This run uses the ASAP7 PDK with modified .lib files. The gates' delay, capacitance and power values were changed, so the results differ from those of the original ASAP7. The other PDK files (.lef, .gds, wire RC) are unchanged.

File: src/rtl/byte_demux16.sv
// byte_demux16: collects 16 bytes from an 8-bit AES datapath into a
// 128-bit state block and presents it with a valid/ready handshake.
// A two-state FSM (FILL / HOLD) owns the flow control; in HOLD the
// assembled block is frozen until the consumer takes it or clear flushes it.
// Optional feature: define DEMUX_BLKCNT_EN to add an 8-bit count of
// completed output handshakes on port blk_cnt.
module byte_demux16 #(
  parameter int LSB_FIRST = 1
) (
  input  logic         clk,
  input  logic         rst_n,
  input  logic         clear,
  input  logic [7:0]   in_byte,
  input  logic         in_valid,
  output logic         in_ready,
  output logic [127:0] out_block,
  output logic         out_valid,
  input  logic         out_ready,
  output logic [3:0]   byte_idx
`ifdef DEMUX_BLKCNT_EN
  ,
  output logic [7:0]   blk_cnt
`endif
);

  typedef enum logic {
    ST_FILL = 1'b0,
    ST_HOLD = 1'b1
  } state_t;

  state_t         r_state;
  state_t         w_state_next;
  logic [3:0]     r_byte_idx;
  logic [127:0]   r_out_block;
  logic           w_accept;
  logic           w_handshake;
  logic           w_last_byte;
  logic [6:0]     w_slot_lo;

  // Bit offset of the low bit of slot idx inside the 128-bit block.
  // LSB_FIRST places slot 0 at the bottom; otherwise slot 0 sits at the top
  // so the first byte received becomes the most significant byte.
  function automatic logic [6:0] slot_lo(input logic [3:0] idx);
    logic [6:0] lo;
    lo = {idx, 3'b000};
    if (LSB_FIRST != 0) begin
      slot_lo = lo;
    end else begin
      slot_lo = 7'd120 - lo;
    end
  endfunction

  assign w_slot_lo   = slot_lo(r_byte_idx);
  assign w_last_byte = (r_byte_idx == 4'd15);

  // Flow-control decode depends on state only, never on the inputs.
  assign in_ready  = (r_state == ST_FILL);
  assign out_valid = (r_state == ST_HOLD);
  assign out_block = r_out_block;
  assign byte_idx  = r_byte_idx;

  // Next-state and event decode; clear overrides both accept and handshake.
  always_comb begin
    w_state_next = r_state;
    w_accept     = 1'b0;
    w_handshake  = 1'b0;
    if (clear) begin
      w_state_next = ST_FILL;
    end else begin
      case (r_state)
        ST_FILL: begin
          if (in_valid) begin
            w_accept = 1'b1;
            if (w_last_byte) begin
              w_state_next = ST_HOLD;
            end
          end
        end
        ST_HOLD: begin
          if (out_ready) begin
            w_handshake  = 1'b1;
            w_state_next = ST_FILL;
          end
        end
        default: begin
          w_state_next = ST_FILL;
        end
      endcase
    end
  end

  // State register; reset drops any partial or complete block immediately.
  always_ff @(posedge clk or negedge rst_n) begin
    if (!rst_n) begin
      r_state <= ST_FILL;
    end else begin
      r_state <= w_state_next;
    end
  end

  // Slot pointer: rewinds on clear, advances on each accepted byte and
  // wraps from 15 to 0 as the block completes.
  always_ff @(posedge clk or negedge rst_n) begin
    if (!rst_n) begin
      r_byte_idx <= 4'd0;
    end else if (clear) begin
      r_byte_idx <= 4'd0;
    end else if (w_accept) begin
      r_byte_idx <= r_byte_idx + 4'd1;
    end
  end

  // Block storage: only the addressed slot is written; the other slots keep
  // whatever the previous block left there.
  always_ff @(posedge clk or negedge rst_n) begin
    if (!rst_n) begin
      r_out_block <= 128'h0;
    end else if (w_accept) begin
      r_out_block[w_slot_lo +: 8] <= in_byte;
    end
  end

`ifdef DEMUX_BLKCNT_EN
  logic [7:0] r_blk_cnt;

  assign blk_cnt = r_blk_cnt;

  // Completed-handshake counter; clear never counts as a delivery.
  always_ff @(posedge clk or negedge rst_n) begin
    if (!rst_n) begin
      r_blk_cnt <= 8'd0;
    end else if (w_handshake) begin
      r_blk_cnt <= r_blk_cnt + 8'd1;
    end
  end
`else
  logic w_unused_handshake;
  assign w_unused_handshake = w_handshake;
`endif

endmodule

File: config.mk
export PLATFORM = asap7
export DESIGN_NAME = byte_demux16
export DESIGN_NICKNAME = d
export VERILOG_FILES = /design/src/rtl/byte_demux16.sv
export SDC_FILE = /design/constraint.sdc
export NUM_CORES = 1
export LEC_CHECK = 0
export BUFFER_PORTS_ARGS = -buffer_cell BUFx2_ASAP7_75t_R
export CORE_MARGIN = 3
export CORE_UTILIZATION = 56
export CORNER = WC
export CTS_CLUSTER_SIZE = 25
export DETAILED_ROUTE_END_ITERATION = 7
export PLACE_DENSITY_LB_ADDON = 0.1
export SYNTH_ARGS = -nofsm -noshare
export SYNTH_HDL_FRONTEND = slang
export SYNTH_SLANG_ARGS = --single-unit
export WC_NLDM_LIB_FILES = /design/modified/asap7sc7p5t_AO_RVT_SS_nldm_211120.lib /design/modified/asap7sc7p5t_INVBUF_RVT_SS_nldm_220122.lib /design/modified/asap7sc7p5t_OA_RVT_SS_nldm_211120.lib /design/modified/asap7sc7p5t_SIMPLE_RVT_SS_nldm_211120.lib /design/modified/asap7sc7p5t_SEQ_RVT_SS_nldm_220123.lib
File: constraint.sdc
# times in ps, capacitances in fF
create_clock -name clk -period 520 [get_ports clk]
set_input_delay 78 -clock clk [delete_from_list [all_inputs] [get_ports clk]]
set_output_delay 78 -clock clk [all_outputs]
set_load 2 [all_outputs]
File: asap7_excerpts/config.mk
# Excerpt of asap7/config.mk
# A value set with ?= is a default, which the design's own settings replace.
export DONT_USE_CELLS          = *x1p*_ASAP7* *xp*_ASAP7*
export DONT_USE_CELLS          += SDF* ICG*
export IO_PLACER_H             ?= M4
export IO_PLACER_V             ?= M5
export MIN_ROUTING_LAYER       ?= M2
export MIN_CLK_ROUTING_LAYER   ?= M4
export MAX_ROUTING_LAYER       ?= M7
File: asap7_excerpts/tech.lef
# Excerpt of asap7/lef/asap7_tech_1x_201209.lef
LAYER M1
  TYPE ROUTING ;
  DIRECTION VERTICAL ;
  PITCH 0.036 ;
  WIDTH 0.018 ;
END M1
LAYER M2
  TYPE ROUTING ;
  DIRECTION HORIZONTAL ;
  WIDTH 0.018 ;
  PITCH 0.045 0.036 ;
END M2
LAYER M3
  TYPE ROUTING ;
  DIRECTION VERTICAL ;
  PITCH 0.036 ;
  WIDTH 0.018 ;
END M3
LAYER M4
  TYPE ROUTING ;
  DIRECTION HORIZONTAL ;
  PITCH 0.048 ;
  WIDTH 0.024 ;
END M4
LAYER M5
  TYPE ROUTING ;
  DIRECTION VERTICAL ;
  PITCH 0.048 ;
  WIDTH 0.024 ;
END M5
LAYER M6
  TYPE ROUTING ;
  DIRECTION HORIZONTAL ;
  PITCH 0.064 ;
  WIDTH 0.032 ;
END M6
LAYER M7
  TYPE ROUTING ;
  DIRECTION VERTICAL ;
  PITCH 0.064 ;
  WIDTH 0.032 ;
  TYPE ROUTING ;
  DIRECTION VERTICAL ;
END M7
# Excerpt of asap7/lef/asap7sc7p5t_28_R_1x_220121a.lef
SITE asap7sc7p5t
  CLASS CORE ;
  SIZE 0.054 BY 0.270 ;
END asap7sc7p5t
File: asap7_excerpts/setRC.tcl
# Excerpt of asap7/setRC.tcl
# kohm/um and fF/um, for estimates until the routed wires are extracted.
set_layer_rc -layer M2 -resistance 4.62311E-02 -capacitance 1.84542E-01
set_layer_rc -layer M3 -resistance 3.63251E-02 -capacitance 1.53955E-01
set_layer_rc -layer M4 -resistance 2.03083E-02 -capacitance 1.89434E-01
set_layer_rc -layer M5 -resistance 1.93005E-02 -capacitance 1.71593E-01
set_layer_rc -layer M6 -resistance 1.18619E-02 -capacitance 1.76146E-01
set_layer_rc -layer M7 -resistance 1.25311E-02 -capacitance 1.47030E-01
set_wire_rc -signal -resistance 3.23151E-02 -capacitance 1.73323E-01
set_wire_rc -clock -resistance 5.13971E-02 -capacitance 1.44549E-01
File: asap7_excerpts/modified/cells.lib
/* modified .lib (not the original values) */
/* Excerpt of the modified library that the flow read. It holds, for a selection of cell families,
   the type with the most total area after synthesis (run 1). Some cells of the worst setup path
   after layout (run 1) are included. Some of that path's arcs have their delay table, with only the
   index points near the path's slews and loads. Further tables are examples, with their first few
   index points only. Units and nominal conditions, the same in each file, are given once.
   Everything else is left out. */
/* /design/modified/asap7sc7p5t_AO_RVT_SS_nldm_211120.lib (modified) */
library (asap7sc7p5t_AO_RVT_SS_nldm_211120) {
  delay_model : table_lookup;
  capacitive_load_unit (1,ff);
  leakage_power_unit : "1pW";
  time_unit : "1ps";
  voltage_unit : "1V";
  input_threshold_pct_fall : 50;
  input_threshold_pct_rise : 50;
  nom_voltage : 0.63;
  output_threshold_pct_fall : 50;
  output_threshold_pct_rise : 50;
  slew_lower_threshold_pct_fall : 10;
  slew_lower_threshold_pct_rise : 10;
  slew_upper_threshold_pct_fall : 90;
  slew_upper_threshold_pct_rise : 90;
  lu_table_template (delay_template_7x7_x1) {
    variable_1 : input_net_transition;
    variable_2 : total_output_net_capacitance;
  }
  power_lut_template (power_template_7x7_x1) {
    variable_1 : input_transition_time;
    variable_2 : total_output_net_capacitance;
  }
  cell (AO21x1_ASAP7_75t_R) {
    area : 0.08748;
    leakage_power () {
      value : 1180.72;
    }
    pin (Y) {
      direction : output;
      function : "(A1 * A2) + (B)";
      max_capacitance : 46.08;
      timing () {
        related_pin : "A2";
        timing_sense : positive_unate;
        timing_type : combinational;
        cell_rise (delay_template_7x7_x1) {
          index_1 ("40, 80, 160, 320");
          index_2 ("0.72, 1.44, 2.88, 5.76");
          values ( \
            "36.1926, 41.6588, 51.669, 71.069", \
            "44.0073, 49.5769, 59.768, 79.4206", \
            "55.2714, 61.0161, 71.263, 90.8623", \
            "70.2925, 76.6148, 87.1385, 106.87" \
          );
        }
      }
      internal_power () {
        related_pin : "B";
        when : "(!A1 * !A2)";
        rise_power (power_template_7x7_x1) {
          index_1 ("5, 10, 20");
          index_2 ("0.72, 1.44, 2.88");
          values ( \
            "0.0726593, 0.0750429, 0.0768645", \
            "0.0705546, 0.0730304, 0.0750241", \
            "0.0666849, 0.0688755, 0.0713559" \
          );
        }
      }
    }
    pin (A1) {
      direction : input;
      capacitance : 0.668858;
      rise_capacitance : 0.668858;
      fall_capacitance : 0.659178;
    }
    pin (A2) {
      direction : input;
      capacitance : 0.686728;
      rise_capacitance : 0.686418;
      fall_capacitance : 0.686728;
    }
    pin (B) {
      direction : input;
      capacitance : 0.687883;
      rise_capacitance : 0.682943;
      fall_capacitance : 0.687883;
    }
  }
}
/* /design/modified/asap7sc7p5t_INVBUF_RVT_SS_nldm_220122.lib (modified) */
library (asap7sc7p5t_INVBUF_RVT_SS_nldm_211120) {
  lu_table_template (delay_template_7x7_x1) {
    variable_1 : input_net_transition;
    variable_2 : total_output_net_capacitance;
  }
  power_lut_template (power_template_7x7_x1) {
    variable_1 : input_transition_time;
    variable_2 : total_output_net_capacitance;
  }
  cell (BUFx2_ASAP7_75t_R) {
    area : 0.0729;
    pin (Y) {
      direction : output;
      function : "A";
      max_capacitance : 92.16;
      timing () {
        related_pin : "A";
        timing_sense : positive_unate;
        timing_type : combinational;
        cell_fall (delay_template_7x7_x1) {
          index_1 ("10, 20");
          index_2 ("11.52, 23.04");
          values ( \
            "54.6708, 81.9238", \
            "58.2089, 85.4902" \
          );
        }
      }
    }
    pin (A) {
      direction : input;
      capacitance : 0.552085;
      rise_capacitance : 0.552085;
      fall_capacitance : 0.551949;
    }
  }
  cell (BUFx3_ASAP7_75t_R) {
    area : 0.08748;
    leakage_power () {
      value : 1951.91;
    }
    pin (Y) {
      direction : output;
      function : "A";
      max_capacitance : 92.16;
    }
    pin (A) {
      direction : input;
      capacitance : 0.640601;
      rise_capacitance : 0.640545;
      fall_capacitance : 0.640601;
    }
  }
  cell (INVx1_ASAP7_75t_R) {
    area : 0.04374;
    leakage_power () {
      value : 792.017;
    }
    pin (Y) {
      direction : output;
      function : "!A";
      max_capacitance : 46.08;
      internal_power () {
        related_pin : "A";
        rise_power (power_template_7x7_x1) {
          index_1 ("5, 10, 20");
          index_2 ("0.72, 1.44, 2.88");
          values ( \
            "0.0786203, 0.079834, 0.0806968", \
            "0.0763728, 0.0781028, 0.0791198", \
            "0.0737976, 0.0749937, 0.0762682" \
          );
        }
      }
    }
    pin (A) {
      direction : input;
      capacitance : 0.856574;
      rise_capacitance : 0.856574;
      fall_capacitance : 0.855606;
    }
  }
  cell (INVx2_ASAP7_75t_R) {
    area : 0.05832;
    pin (Y) {
      direction : output;
      function : "!A";
      max_capacitance : 92.16;
      timing () {
        related_pin : "A";
        timing_sense : negative_unate;
        timing_type : combinational;
        cell_fall (delay_template_7x7_x1) {
          index_1 ("80, 160");
          index_2 ("1.44, 2.88, 5.76, 11.52");
          values ( \
            "22.3746, 30.294, 42.0073, 59.0167", \
            "30.1098, 41.0194, 57.4872, 81.6239" \
          );
        }
      }
    }
    pin (A) {
      direction : input;
      capacitance : 1.64185;
      rise_capacitance : 1.64185;
      fall_capacitance : 1.63932;
    }
  }
}
/* /design/modified/asap7sc7p5t_OA_RVT_SS_nldm_211120.lib (modified) */
library (asap7sc7p5t_OA_RVT_SS_nldm_211120) {
  lu_table_template (delay_template_7x7_x1) {
    variable_1 : input_net_transition;
    variable_2 : total_output_net_capacitance;
  }
  cell (OA21x2_ASAP7_75t_R) {
    area : 0.10206;
    leakage_power () {
      value : 2820.12;
    }
    pin (Y) {
      direction : output;
      function : "(A1 * B) + (A2 * B)";
      max_capacitance : 92.16;
      timing () {
        related_pin : "A1";
        timing_sense : positive_unate;
        timing_type : combinational;
        cell_rise (delay_template_7x7_x1) {
          index_1 ("5, 10");
          index_2 ("1.44, 2.88, 5.76");
          values ( \
            "36.2368, 43.1994, 55.3519", \
            "38.0741, 45.0463, 57.2028" \
          );
        }
      }
    }
    pin (A1) {
      direction : input;
      capacitance : 0.625866;
      rise_capacitance : 0.620164;
      fall_capacitance : 0.625866;
    }
    pin (A2) {
      direction : input;
      capacitance : 0.662367;
      rise_capacitance : 0.662367;
      fall_capacitance : 0.661417;
    }
    pin (B) {
      direction : input;
      capacitance : 0.648562;
      rise_capacitance : 0.648562;
      fall_capacitance : 0.641167;
    }
  }
}
/* /design/modified/asap7sc7p5t_SIMPLE_RVT_SS_nldm_211120.lib (modified) */
library (asap7sc7p5t_SIMPLE_RVT_SS_nldm_211120) {
  lu_table_template (delay_template_7x7_x1) {
    variable_1 : input_net_transition;
    variable_2 : total_output_net_capacitance;
  }
  cell (AND3x1_ASAP7_75t_R) {
    area : 0.08748;
    leakage_power () {
      value : 934.836;
    }
    pin (Y) {
      direction : output;
      function : "(A * B * C)";
      max_capacitance : 46.08;
      timing () {
        related_pin : "B";
        timing_sense : positive_unate;
        timing_type : combinational;
        cell_fall (delay_template_7x7_x1) {
          index_1 ("20, 40, 80");
          index_2 ("0.72, 1.44");
          values ( \
            "34.7022, 39.9256", \
            "42.797, 48.1621", \
            "53.5714, 59.1829" \
          );
        }
      }
    }
    pin (A) {
      direction : input;
      capacitance : 0.641942;
      rise_capacitance : 0.640044;
      fall_capacitance : 0.641942;
    }
    pin (B) {
      direction : input;
      capacitance : 0.598026;
      rise_capacitance : 0.598026;
      fall_capacitance : 0.587321;
    }
    pin (C) {
      direction : input;
      capacitance : 0.597101;
      rise_capacitance : 0.597101;
      fall_capacitance : 0.584328;
    }
  }
  cell (NAND2x1_ASAP7_75t_R) {
    area : 0.08748;
    leakage_power () {
      value : 1162.69;
    }
    pin (Y) {
      direction : output;
      function : "(!A) + (!B)";
      max_capacitance : 46.08;
      timing () {
        related_pin : "B";
        timing_sense : negative_unate;
        timing_type : combinational;
        cell_rise (delay_template_7x7_x1) {
          index_1 ("40, 80, 160");
          index_2 ("5.76, 11.52");
          values ( \
            "53.7803, 87.9856", \
            "67.6894, 101.871", \
            "92.2412, 130.535" \
          );
        }
      }
    }
    pin (A) {
      direction : input;
      capacitance : 0.998891;
      rise_capacitance : 0.998891;
      fall_capacitance : 0.963814;
    }
    pin (B) {
      direction : input;
      capacitance : 0.9984;
      rise_capacitance : 0.9983;
      fall_capacitance : 0.9984;
    }
  }
  cell (NOR2x1_ASAP7_75t_R) {
    area : 0.08748;
    leakage_power () {
      value : 1136.13;
    }
    pin (Y) {
      direction : output;
      function : "(!A * !B)";
      max_capacitance : 46.08;
      timing () {
        related_pin : "A";
        timing_sense : negative_unate;
        timing_type : combinational;
        cell_rise (delay_template_7x7_x1) {
          index_1 ("5, 10, 20");
          index_2 ("0.72, 1.44");
          values ( \
            "16.8731, 22.4997", \
            "18.8479, 24.5163", \
            "22.2667, 27.9774" \
          );
        }
      }
    }
    pin (A) {
      direction : input;
      capacitance : 1.19406;
      rise_capacitance : 1.15963;
      fall_capacitance : 1.19406;
    }
    pin (B) {
      direction : input;
      capacitance : 1.21368;
      rise_capacitance : 1.21368;
      fall_capacitance : 1.21149;
    }
  }
  cell (OR3x1_ASAP7_75t_R) {
    area : 0.08748;
    leakage_power () {
      value : 1357.97;
    }
    pin (Y) {
      direction : output;
      function : "(A) + (B) + (C)";
      max_capacitance : 46.08;
      timing () {
        related_pin : "A";
        timing_sense : positive_unate;
        timing_type : combinational;
        cell_rise (delay_template_7x7_x1) {
          index_1 ("5, 10, 20");
          index_2 ("0.72, 1.44");
          values ( \
            "17.3257, 21.7149", \
            "18.8964, 23.3072", \
            "22.0288, 26.4162" \
          );
        }
      }
    }
    pin (A) {
      direction : input;
      capacitance : 0.593113;
      rise_capacitance : 0.593113;
      fall_capacitance : 0.592314;
    }
    pin (B) {
      direction : input;
      capacitance : 0.551775;
      rise_capacitance : 0.544654;
      fall_capacitance : 0.551775;
    }
    pin (C) {
      direction : input;
      capacitance : 0.552338;
      rise_capacitance : 0.542689;
      fall_capacitance : 0.552338;
    }
  }
  cell (TIEHIx1_ASAP7_75t_R) {
    area : 0.04374;
    leakage_power () {
      value : 1.18495;
    }
    pin (H) {
      direction : output;
      function : "1";
    }
  }
  cell (XNOR2x2_ASAP7_75t_R) {
    area : 0.16038;
    leakage_power () {
      value : 2295.97;
    }
    pin (Y) {
      direction : output;
      function : "(A * B) + (!A * !B)";
      max_capacitance : 92.16;
      timing () {
        related_pin : "A";
        timing_sense : positive_unate;
        timing_type : combinational;
        when : "B";
        cell_rise (delay_template_7x7_x1) {
          index_1 ("5, 10, 20");
          index_2 ("1.44, 2.88");
          values ( \
            "28.3588, 33.5924", \
            "29.5357, 34.7712", \
            "31.8553, 37.0812" \
          );
        }
      }
    }
    pin (A) {
      direction : input;
      capacitance : 0.99241;
      rise_capacitance : 0.991515;
      fall_capacitance : 0.99241;
    }
    pin (B) {
      direction : input;
      capacitance : 0.94467;
      rise_capacitance : 0.94467;
      fall_capacitance : 0.851013;
    }
  }
}
/* /design/modified/asap7sc7p5t_SEQ_RVT_SS_nldm_220123.lib (modified) */
library (asap7sc7p5t_SEQ_RVT_SS_nldm_220123) {
  lu_table_template (delay_template_7x7) {
    variable_1 : input_net_transition;
    variable_2 : total_output_net_capacitance;
  }
  power_lut_template (passive_power_template_7x1) {
    variable_1 : input_transition_time;
  }
  cell (DFFASRHQNx1_ASAP7_75t_R) {
    area : 0.37908;
    leakage_power () {
      value : 2562.81;
    }
    pin (QN) {
      direction : output;
      function : "IQN";
      max_capacitance : 46.08;
      timing () {
        related_pin : "CLK";
        timing_sense : non_unate;
        timing_type : rising_edge;
        cell_rise (delay_template_7x7) {
          index_1 ("10, 20, 40");
          index_2 ("0.72, 1.44, 2.88");
          values ( \
            "67.2102, 74.2968, 86.0232", \
            "70.4451, 77.5385, 89.2664", \
            "76.4851, 83.5605, 95.2859" \
          );
        }
      }
    }
    pin (CLK) {
      direction : input;
      capacitance : 0.555497;
      rise_capacitance : 0.555497;
      fall_capacitance : 0.554747;
      internal_power () {
        when : "(!D * !RESETN * !SETN * !QN)";
        rise_power (passive_power_template_7x1) {
          index_1 ("5, 10");
          values ( \
            "0.11887, 0.11799" \
          );
        }
      }
    }
    pin (D) {
      direction : input;
      capacitance : 0.675598;
      rise_capacitance : 0.675598;
      fall_capacitance : 0.667767;
    }
    pin (RESETN) {
      direction : input;
      capacitance : 0.901152;
      rise_capacitance : 0.901152;
      fall_capacitance : 0.897364;
    }
    pin (SETN) {
      direction : input;
      capacitance : 1.3138;
      rise_capacitance : 1.3138;
      fall_capacitance : 1.31315;
    }
    ff (IQN,IQNN) {
      clear : "!SETN";
      clocked_on : "CLK";
      next_state : "!D";
      preset : "!RESETN";
    }
  }
}
The following results are with the modified .lib, not the original.
* Word-level counts from Yosys, hierarchy flattened *
Cells that the tools add are included.

cells by class
  reductions and logical operators = 1
  multipliers = 0
  shift-type cells = 2
  equal/unequal tests = 1
  div/mod/pow operators = 0
  multiplexer cells = 11
  bitwise gates (word level) = 1
  order comparisons = 0
  add/sub/neg operators = 2

operator list
  operator                   count
  $bwmux W128                1
  $shift A8 B9 Y128 const A  1
  $shiftx A8 B9 Y128         1
  $neg A7 Y9                 1
  $mux W4                    2
  $mux W1                    7
  $add A4 B1 Y4 const B      1
  $eq A4 B4 Y1 const B       1
  $pmux W1 S2                1
  $reduce_bool A2 Y1         1
  $not A1 Y1                 1

storage, ports and cells
  bits in latches = 0
  output and inout port bits = 134
  memories kept = 0
  bits in writable memories = 0
  word-level logic and storage cells = 21
  input port bits = 13
  memory bits (read-only) = 0
  flip-flop bits (word level) = 133

* Depth between registers and ports, before layout *
Gate-level depths: netlist (run 1).

  depth after elaboration = 5
  depth in mapped cells = 7

* Least setup slack after synthesis (run 1) *
No wires, ideal clock.

  path type = register -> register
  start point = reg r_state (netlist: out_valid)
  end point = reg r_out_block[41] (netlist: out_block[41])
  stages on the path, launching flop included = 7
  setup time = 30.1 ps
  clock period less this slack = 411.1 ps
  path slack = 108.9 ps
  arrival time = 381.0 ps
  path through = DFFASRHQNx1 > AND2x4 > AND3x1 > BUFx3 > BUFx4f > AND4x1 > AO21x2

between the ends
  word-level cells in the longest chain between the ends = 2

ends and longest elaborated chain
  what                            line  source
  start: declaration              31    state_t r_state;
  start signal: assignment        97    r_state <= w_state_next;
  $mux W1                         70    case (r_state)
  $mux W1                         67    if (clear) begin
  end signal: indexed assignment  119   r_out_block[w_slot_lo +: 8] <= in_byte;
  end: declaration                34    logic [127:0] r_out_block;

Every way passes these cells.
A chain may end at the register's enable or synchronous reset.

* Worst setup path in the final report (run 1) *
  start point = reg r_byte_idx[1] (netlist: byte_idx[1])
  end point = reg r_out_block[86] (netlist: out_block[86])

between the ends
  word-level cells in the longest chain between the ends = 3

ends and longest elaborated chain
  what                                                     line  source
  start: declaration                                       33    logic [3:0] r_byte_idx;
  start signal: assignment                                 109   r_byte_idx <= r_byte_idx + 4'd1;
  $neg A7 Y9 (*)                                           119
  $shiftx A8 B9 Y128 or $shift A8 B9 Y128 (tied branches)  119
  $bwmux W128 (*)                                          119

Every way passes the cells marked *; elsewhere a longest branch is shown, timed or not.

* The excerpt's cells in the synthesized netlist (run 1) *
cells by type
  cell type         count  area (µm²)
  DFFASRHQNx1       133    50.418
  INVx1             131    5.730
  AO21x1            62     5.424
  AND3x1            50     4.374
  OA21x2            39     3.980
  NAND2x1           39     3.412
  BUFx3             14     1.225
  NOR2x1            12     1.050
  BUFx2             13     0.948
  OR3x1             10     0.875
  XNOR2x2           2      0.321
  INVx2             3      0.175
  TIEHIx1           1      0.044
  other types (20)  113    12.962
  all cells         622    90.935

* Cell delays on the worst setup path of the routed design (run 1) *
Loads are pin plus wire capacitance. Wire resistance can move a delay away from a plain table lookup.

launch
  path type = register -> register
  clock arrival at the launching flip-flop = 123.6 ps

arc by arc
  cell type    arc        edge in and out  input wire delay (ps)  slew at the input (ps)  output load (fF)  arc delay (ps)  output arrival (ps)
  DFFASRHQNx1  CLK -> QN  rise -> rise     0.0                    23.4                    2.33              85.7            209.4
  BUFx2        A -> Y     rise -> rise     0.2                    48.0                    12.87             73.5            283.0
  INVx2        A -> Y     rise -> fall     1.5                    98.7                    3.54              35.5            320.0
  AND3x1       B -> Y     fall -> fall     0.3                    40.3                    0.60              41.9            362.2
  BUFx2        A -> Y     fall -> fall     0.0                    17.4                    15.83             65.4            427.7
  NAND2x1      B -> Y     fall -> rise     1.6                    89.5                    7.24              79.1            508.4
  AO21x1       A2 -> Y    rise -> rise     0.9                    115.5                   1.53              55.2            564.5

end of the path
  arrival time = 564.8 ps
  required time = 611.3 ps
  path slack = 46.5 ps

The following results are with the modified .lib, not the original.
==> flow_results.org, run 1 <==
** Critical path
- CP bufs+invs :: 3
- For the worst setup path, the data arrival time is about 560 ps.
- Ordered list of cells on the worst path :: BUFx2 -> INVx2 -> AND3x1 -> BUFx2 -> NAND2x1 -> AO21x1
- The worst setup path is of the reg -> reg kind.
- For this design, the slowest cell found on the critical path is DFFASRHQNx1_ASAP7_75t_R.
- Critical-path maximum fanout :: 18
- Setup crit start kind :: flop
- Max stage delay on crit path :: about 86 ps
- Kind of end point of the critical path :: flop
- Data on the critical path is required at its endpoint by 611 ps.
- Kind of cell adding the most delay to the critical path :: buffers and inverters
- The cell that appears most often on the critical path is BUFx2_ASAP7_75t_R.

** Min path
- The tightest min-delay check is of the in -> async type.

** Floorplanning
- In this run the standard cell core region covers between 150 and 200 um2.
- The die is 18.7 um tall.
- From left edge to right edge, the die measures around 19 um.
- Area enclosed by the die boundary :: about 350 um2
- Ports :: ~150
- Initial Util :: roughly 58%
- # rows :: 46

** Placement
- At the end of routability-driven placement, the weighted congestion stood at ~0.57.
- Including well taps, the total number of placed cells is 963.
- Detailed placement finished with a half-perimeter wire length of between 1500 and 2000 um.
- Before CTS, the worst setup slack after placement is around 64 ps.
- Port buffering added between 100 and 150 buffers.

** Power
- For this design the static power due to leakage is 979 nW.
- The worst-case IR drop observed on VDD is between 1500 and 2000 uV.
- In this run the power density over the cells is 3910 mW/mm2.
- Total Power :: between 400 and 500 uW

** CTS
- CTS saw between 100 and 150 sinks.
- CTS placed an instance of BUFx4_ASAP7_75t_R at the clock tree root.
- Number of H-tree levels :: 4
- Clock latency on the worst-skew pair, taken at its later pin, is 124 ps.
- Clock-pin slew was measured on the worst setup and hold paths at around 23 ps.
- Total setup buffers inserted after CTS :: 0
- No sink is reached through more buffers than the 2 on the longest clock path.
- Clock buffers created by TritonCTS :: 17
- CTS tree :: done

** Detailed routing
- Mean number of vias per cell :: roughly 6.7
- Wire length after detailed routing :: between 2000 and 2500 um
- The first detailed-routing pass ran for 4 iterations.
- After detailed routing, the average wire length per cell comes to 2.37 um.
- Via count :: 6686
- In the routed design, unresolved DRC markers number 0.
- In this run, the number of DRC markers left after iteration 0 of detailed routing was between 150 and 200.
- Antenna violation net count after detailed routing :: 0

** Global routing
- M2 routing resource usage after global routing :: between 10% and 20%
- Entering global routing, the biggest net connects 52 pins.
- Wire length of the first global-routing pass :: about 3500 um
- Most heavily used metal layer in global routing :: M3
- Across every metal layer, demand over resource in global routing totals 8.10%.
- Overflow left after global routing :: 0
- The number of global-route vias before repair was between 6000 and 7000.
- For this run, global-route usage on M4 was measured as between 5 and 6%.
- M3 capacity usage during global routing :: ~16%

** Logic synthesis
- Sequential area share after synthesis :: approximately 55%
- Register bit count reported by yosys :: ~130
- Mean instance size in the synthesized netlist :: 0.146 um2
- In this run, distinct cell masters in the synthesized netlist total 33.
- Netlist area before placement :: just over 90 um2
- Post-Synthesis Cells :: 622
- For this run, the number of Yosys warnings is 1.

** Timing
- Setup slack on the critical path of the routed design comes to 46.5 ps.
- Hold slack :: roughly 12 ps
- Of the available clock period, the critical path in the final layout requires approximately nine tenths.
- F_max :: roughly 2.1 GHz
- In this run the tightest slew margin relative to its limit is ~28%.
- Period minus WS final :: about 470 ps
- The final-report hold violation count came to 0.
- Slew at the pin closest to its max-slew limit :: 230 ps
- Clock Skew :: about 9 ps
- After routing, the total negative slack on setup checks comes to 0 ps.
- Number of setup violations in the final report :: 0
- Count of pins over their slew limit :: 0
- Setup repair after global routing missed its margin :: false

** Layout
- Area delta synth->final :: 23.7%
- For this run, the post-layout net count is 908.
- Proportion of layout cells with a drive suffix above 1 :: 32.7%
- Non-filler instance count after layout :: 1000
- Leading cell types in the layout, fill and taps excluded :: 159 x BUFx2_ASAP7_75t_R, 133 x DFFASRHQNx1_ASAP7_75t_R, 133 x TIEHIx1_ASAP7_75t_R, 131 x INVx1_ASAP7_75t_R, 62 x AO21x1_ASAP7_75t_R
- 0 antenna diodes ended up in the layout.
- Leaving out fill and tap cells, the most frequent cell in the layout is BUFx2_ASAP7_75t_R.

** Status
- The run finished with clean final reports.

** Flow run
- Maxcap violations :: 0
-- timing repair --
item / 4_1_cts / 5_1_grt
hold buffers: 5 / 0
hold endpoints to repair: 53 / 0
resized for setup: 0 / 0
-- logic make-up after synthesis --
family                    after synthesis  synth area share [%]
and+or+nand+nor                       175                  18.7
AOI/OAI and AO/OA                     133                  14.0
other                                   1                0.0481
buffers and inverters                 178                  11.4
xor gates and xnor gates                2                 0.353
DFF                                   133                  55.4
-- synthesized netlist by cell type (all sizes together) --
| master | instances | share of area, % |
|---|---|---|
| AND2 | 10 | 1.1 |
| AND3 | 53 | 5.5 |
| AND4 | 29 | 3.3 |
| AND5 | 2 | 0.26 |
| AO21 | 90 | 9.1 |
| AOI21 | 2 | 0.26 |
| BUF | 43 | 4.8 |
| DFFASRHQN | 133 | 55 |
| INV | 135 | 6.6 |
| NAND2 | 46 | 4.9 |
| NAND3 | 1 | 0.18 |
| NOR2 | 14 | 1.5 |
| OA21 | 39 | 4.4 |
| OA211 | 1 | 0.13 |
| OAI21 | 1 | 0.13 |
| OR2 | 3 | 0.29 |
| OR3 | 10 | 0.96 |
| OR4 | 3 | 0.35 |
| OR5 | 4 | 0.51 |
| TIEHI | 1 | 0.048 |
| XNOR2 | 2 | 0.35 |
-- worst register-to-register path, stage by stage (launching register included) --
cell                     delay, ps
DFFASRHQNx1_ASAP7_75t_R         86
BUFx2_ASAP7_75t_R               74
INVx2_ASAP7_75t_R               37
AND3x1_ASAP7_75t_R              42
BUFx2_ASAP7_75t_R               65
NAND2x1_ASAP7_75t_R             81
AO21x1_ASAP7_75t_R              56
-- metal layers --
layer,up-vias,routed length [um]
M1,2391,-
M2,3643,720
M3,557,1160
M4,95,389
M5,0,95
M6,0,0
M7,-,0
-- cell type report --
| cell class | count | area [um2] |
|---|---|---|
| multi-input cells | 310 | 30.1 |
| repair buffers | 165 | 12.3 |
| inverters | 135 | 6.01 |
| flip-flops and latches | 133 | 50.4 |
| clock inverters | 6 | 0.394 |
| clock buffers | 26 | 4.80 |
| tie cells | 133 | 5.82 |
| well taps | 92 | 2.68 |
| fillers | 834 | 45.1 |
-- stage by stage --
stage / area, um2 / utilization, %
finish: 113 / 71.4
CTS: 113 / 71.4
detailed placement: 107 / 67.9
global route: 113 / 71.4
global placement: 107 / 67.9
floorplan: 96.7 / -
-- power by group --
part	switching (mW)	internal, mW
Sequential	0.00729	0.108
Combinational	0.0631	0.0294
Clock	0.110	0.121
-- path summary, 6_finish.rpt --
path,startpoint,endpoint,slack (ps),cells past startpoint
hold reg to reg,out_block[115],out_block[115],84,1
setup / recovery,byte_idx[1],out_block[86],46,6
min in group clk,clear,out_valid,24,4
setup reg to reg,byte_idx[1],out_block[86],46,6
hold / removal,rst_n,out_block[23],12,3
max in group asynchronous,rst_n,out_block[85],329,4
-- flip-flops by register name, summed over array words and instances, names as in the netlist --
| register | flops |
|---|---|
| out_block | 128 |
| byte_idx | 4 |
| out_valid | 1 |
(Power assumes the default switching activity.)
==> inputs of run 2 (changes only) <==
- REMOVE_ABC_BUFFERS: not set -> 1
The following results are with the modified .lib, not the original.
==> flow_results.org, run 2 (synthesized netlist as in run 1, its figures left out) <==
** Layout
- FILL cells :: between 800 and 900
- Proportion of layout cells with a drive suffix above 1 :: between 30% and 40%
- Number of diodes :: 0
- For this run, the number of standard cells in the final layout without fillers is between 900 and 1000.
- Max reg flops :: roughly 130
- Leading cell types in the layout, fill and taps excluded :: 157 x BUFx2_ASAP7_75t_R, 133 x DFFASRHQNx1_ASAP7_75t_R, 133 x TIEHIx1_ASAP7_75t_R, 131 x INVx1_ASAP7_75t_R, 62 x AO21x1_ASAP7_75t_R
- Area delta synth->final :: 22.8%
- The finished cells cover approximately 110 um2.
- The library cell used most frequently in the layout, excluding fill and tap cells, is BUFx2_ASAP7_75t_R.
- The net count of the finished layout is 905.

** Detailed routing
- Summed over all nets, wire length on M3 after detailed routing comes to between 1000 and 1500 um.
- Post-detailed-route wirelength per cell :: around 2.3 um
- After detailed routing, the M4 layer carries ~360 um of wire.
- Dividing the detail-routed via count by the number of cells gives 6.62.
- Count of TritonRoute iterations in the first routing pass :: 4
- Wire length after detailed routing :: ~2300 um
- Via count :: between 6000 and 7000
- The detailed router put a total of 727 um of wire on M2.
- Count of unresolved DRC violations after routing :: 0
- Number of violations reported at the end of detailed-routing iteration 0 :: 191
- Antenna violation net count after detailed routing :: 0

** Timing
- Number of setup violations in the final report :: 0
- Hold timing on the final database bottoms out at a slack of between 1 and 1.5 ps.
- Final hold vios :: 0
- TNS Setup :: 0 ps
- Worst path setup slack after routing :: slightly above 50 ps
- Slew at the pin closest to its max-slew limit :: between 200 and 250 ps
- F_max :: roughly 2.1 GHz
- Remaining max-slew budget at the tightest pin :: between 30% and 40%
- For the finished layout, the period the worst path requires is roughly 470 ps.
- Count of pins over their slew limit :: 0
- Clock skew on the completed layout was measured at roughly 7.6 ps.
- The final critical path takes up around nine tenths of the cycle.
- Setup repair after global routing missed its margin :: false

** Placement
- Total half-perimeter wirelength after legalization and detailed placement :: 1670 um
- Post-placement cell area :: roughly 110 um2
- Number of input and output port buffers inserted :: roughly 150
- Placed Instances :: ~960
- The congestion estimate from routability-driven global placement came to between 0.5 and 0.6.
- Prior to clock tree synthesis, the placed netlist has a worst setup slack of ~66 ps.

** CTS
- Clock-pin slew of the registers on the worst-case setup and hold paths :: 22 ps
- CTS tree :: done
- The number of hold buffers added after CTS was 3.
- Post-CTS repair changed the size of 0 cells.
- Total setup buffers inserted after CTS :: 0
- Insertion delay to the later sink of the worst-skew pair :: roughly 120 ps
- Clock buffers created by TritonCTS :: 17
- In this run the clock root is driven by a BUFx4_ASAP7_75t_R.
- Largest buffer count on any clock path :: 2
- Number of H-tree levels :: 4
- The tree built by TritonCTS fans out to ~130 sinks.

** Floorplanning
- After floorplanning, the core was sized to cover roughly 160 um2.
- In this run the vertical extent of the chip is about 19 um.
- Initial Util :: between 50% and 60%
- # rows :: 46
- Width of the die :: between 15 and 20 um
- For this design the top-level I/O count stands at ~150.
- The die covers between 300 and 400 um2.

** Global routing
- The number of global-route vias before repair is between 6000 and 7000.
- Largest net degree at the start of global routing :: 66
- Global routing finished with a remaining overflow of 0.
- Total routing resource utilization after global routing :: under 10%
- The first global-routing pass estimated about 3400 um of wire.

** Flow run
- Across the run, the number of max-cap violations was 0.

** Status
- Run status :: completed

** Min path
- The tightest min-delay check is of the in -> async type.

** Critical path
- Critical register-to-register path endpoint :: out_block[86]
- At the worst endpoint, the required time is a little over 600 ps.
- The worst register-to-register path begins at out_valid.
- The worst register-to-register path has a depth of 5.
- Setup slack of the worst register-to-register path :: roughly 51 ps
- STA classifies the critical path endpoint as a flop.
- The worst setup path is launched from a flop.
- Critical-path maximum fanout :: 38
- Critical path class :: reg -> reg
- For the worst setup path, the data arrival time is around 560 ps.

** Power
- For this design the ratio of total power to cell area is ~3700 mW/mm2.
- Total leakage power :: ~970 nW
- IR analysis of the VDD net gives a maximum drop of 1790 uV.
-- run 2: cell types whose count changed in the layout (fill, tap and decap cells not counted) --
cell / previous run / this run
INVx2_ASAP7_75t_R: 7 / 11
BUFx12f_ASAP7_75t_R: 3 / 0
BUFx2_ASAP7_75t_R: 159 / 157
BUFx4_ASAP7_75t_R: 5 / 3
BUFx5_ASAP7_75t_R: 3 / 1
BUFx10_ASAP7_75t_R: 16 / 17
BUFx4f_ASAP7_75t_R: 2 / 3
-- run 2: stage by stage --
stage	total power [mW]	utilization [%]
floorplan	0.173	-
global placement	0.210	67.8
detailed placement	0.211	67.8
CTS	0.420	70.9
global route	0.434	70.9
finish	0.418	70.9
-- run 2: worst max path at each step --
stage	from	slack, ps	end
after floorplan	out_valid	-172	out_block[43]
after detailed placement	out_valid	66	out_block[85]
after global placement	out_valid	74	out_block[83]
after CTS	out_valid	60	out_block[86]
final	out_valid	51	out_block[86]
after global routing	out_valid	39	out_block[81]
-- run 2: critical path: stages (launching register included) --
cell	delay, ps
DFFASRHQNx1_ASAP7_75t_R	106
NAND2x1_ASAP7_75t_R	77
NOR2x1_ASAP7_75t_R	48
BUFx5_ASAP7_75t_R	75
NAND2x1_ASAP7_75t_R	75
AO21x1_ASAP7_75t_R	50
-- run 2: layout make-up --
class	count	area, um2	share of cell area [%]
Clock buffer	22	3.92	3.51
Timing Repair Buffer	162	12.1	10.9
Sequential cell	133	50.4	45.1
Tie cell	133	5.82	5.21
Inverter	135	6.01	5.38
Tap cell	92	2.68	2.40
Multi-Input combinational cell	310	30.1	26.9
Clock inverter	10	0.627	0.561
-- run 2: routing by layer --
metal | track usage [%] | vias to the layer above | share of wire (%)
M7 | 0 | - | 0
M6 | 0 | 0 | 0
M5 | 2.43 | 0 | 4.4
M4 | 4.57 | 95 | 16
M3 | 15.7 | 534 | 49
M2 | 15.7 | 3586 | 31
M1 | - | 2385 | -
-- run 2: power by group --
group          total, mW  switching (mW)  leakage [nW]  internal (mW)
Sequential         0.115         0.00741           196          0.108
Clock              0.210           0.108          63.3          0.102
Combinational     0.0927          0.0627           709         0.0293
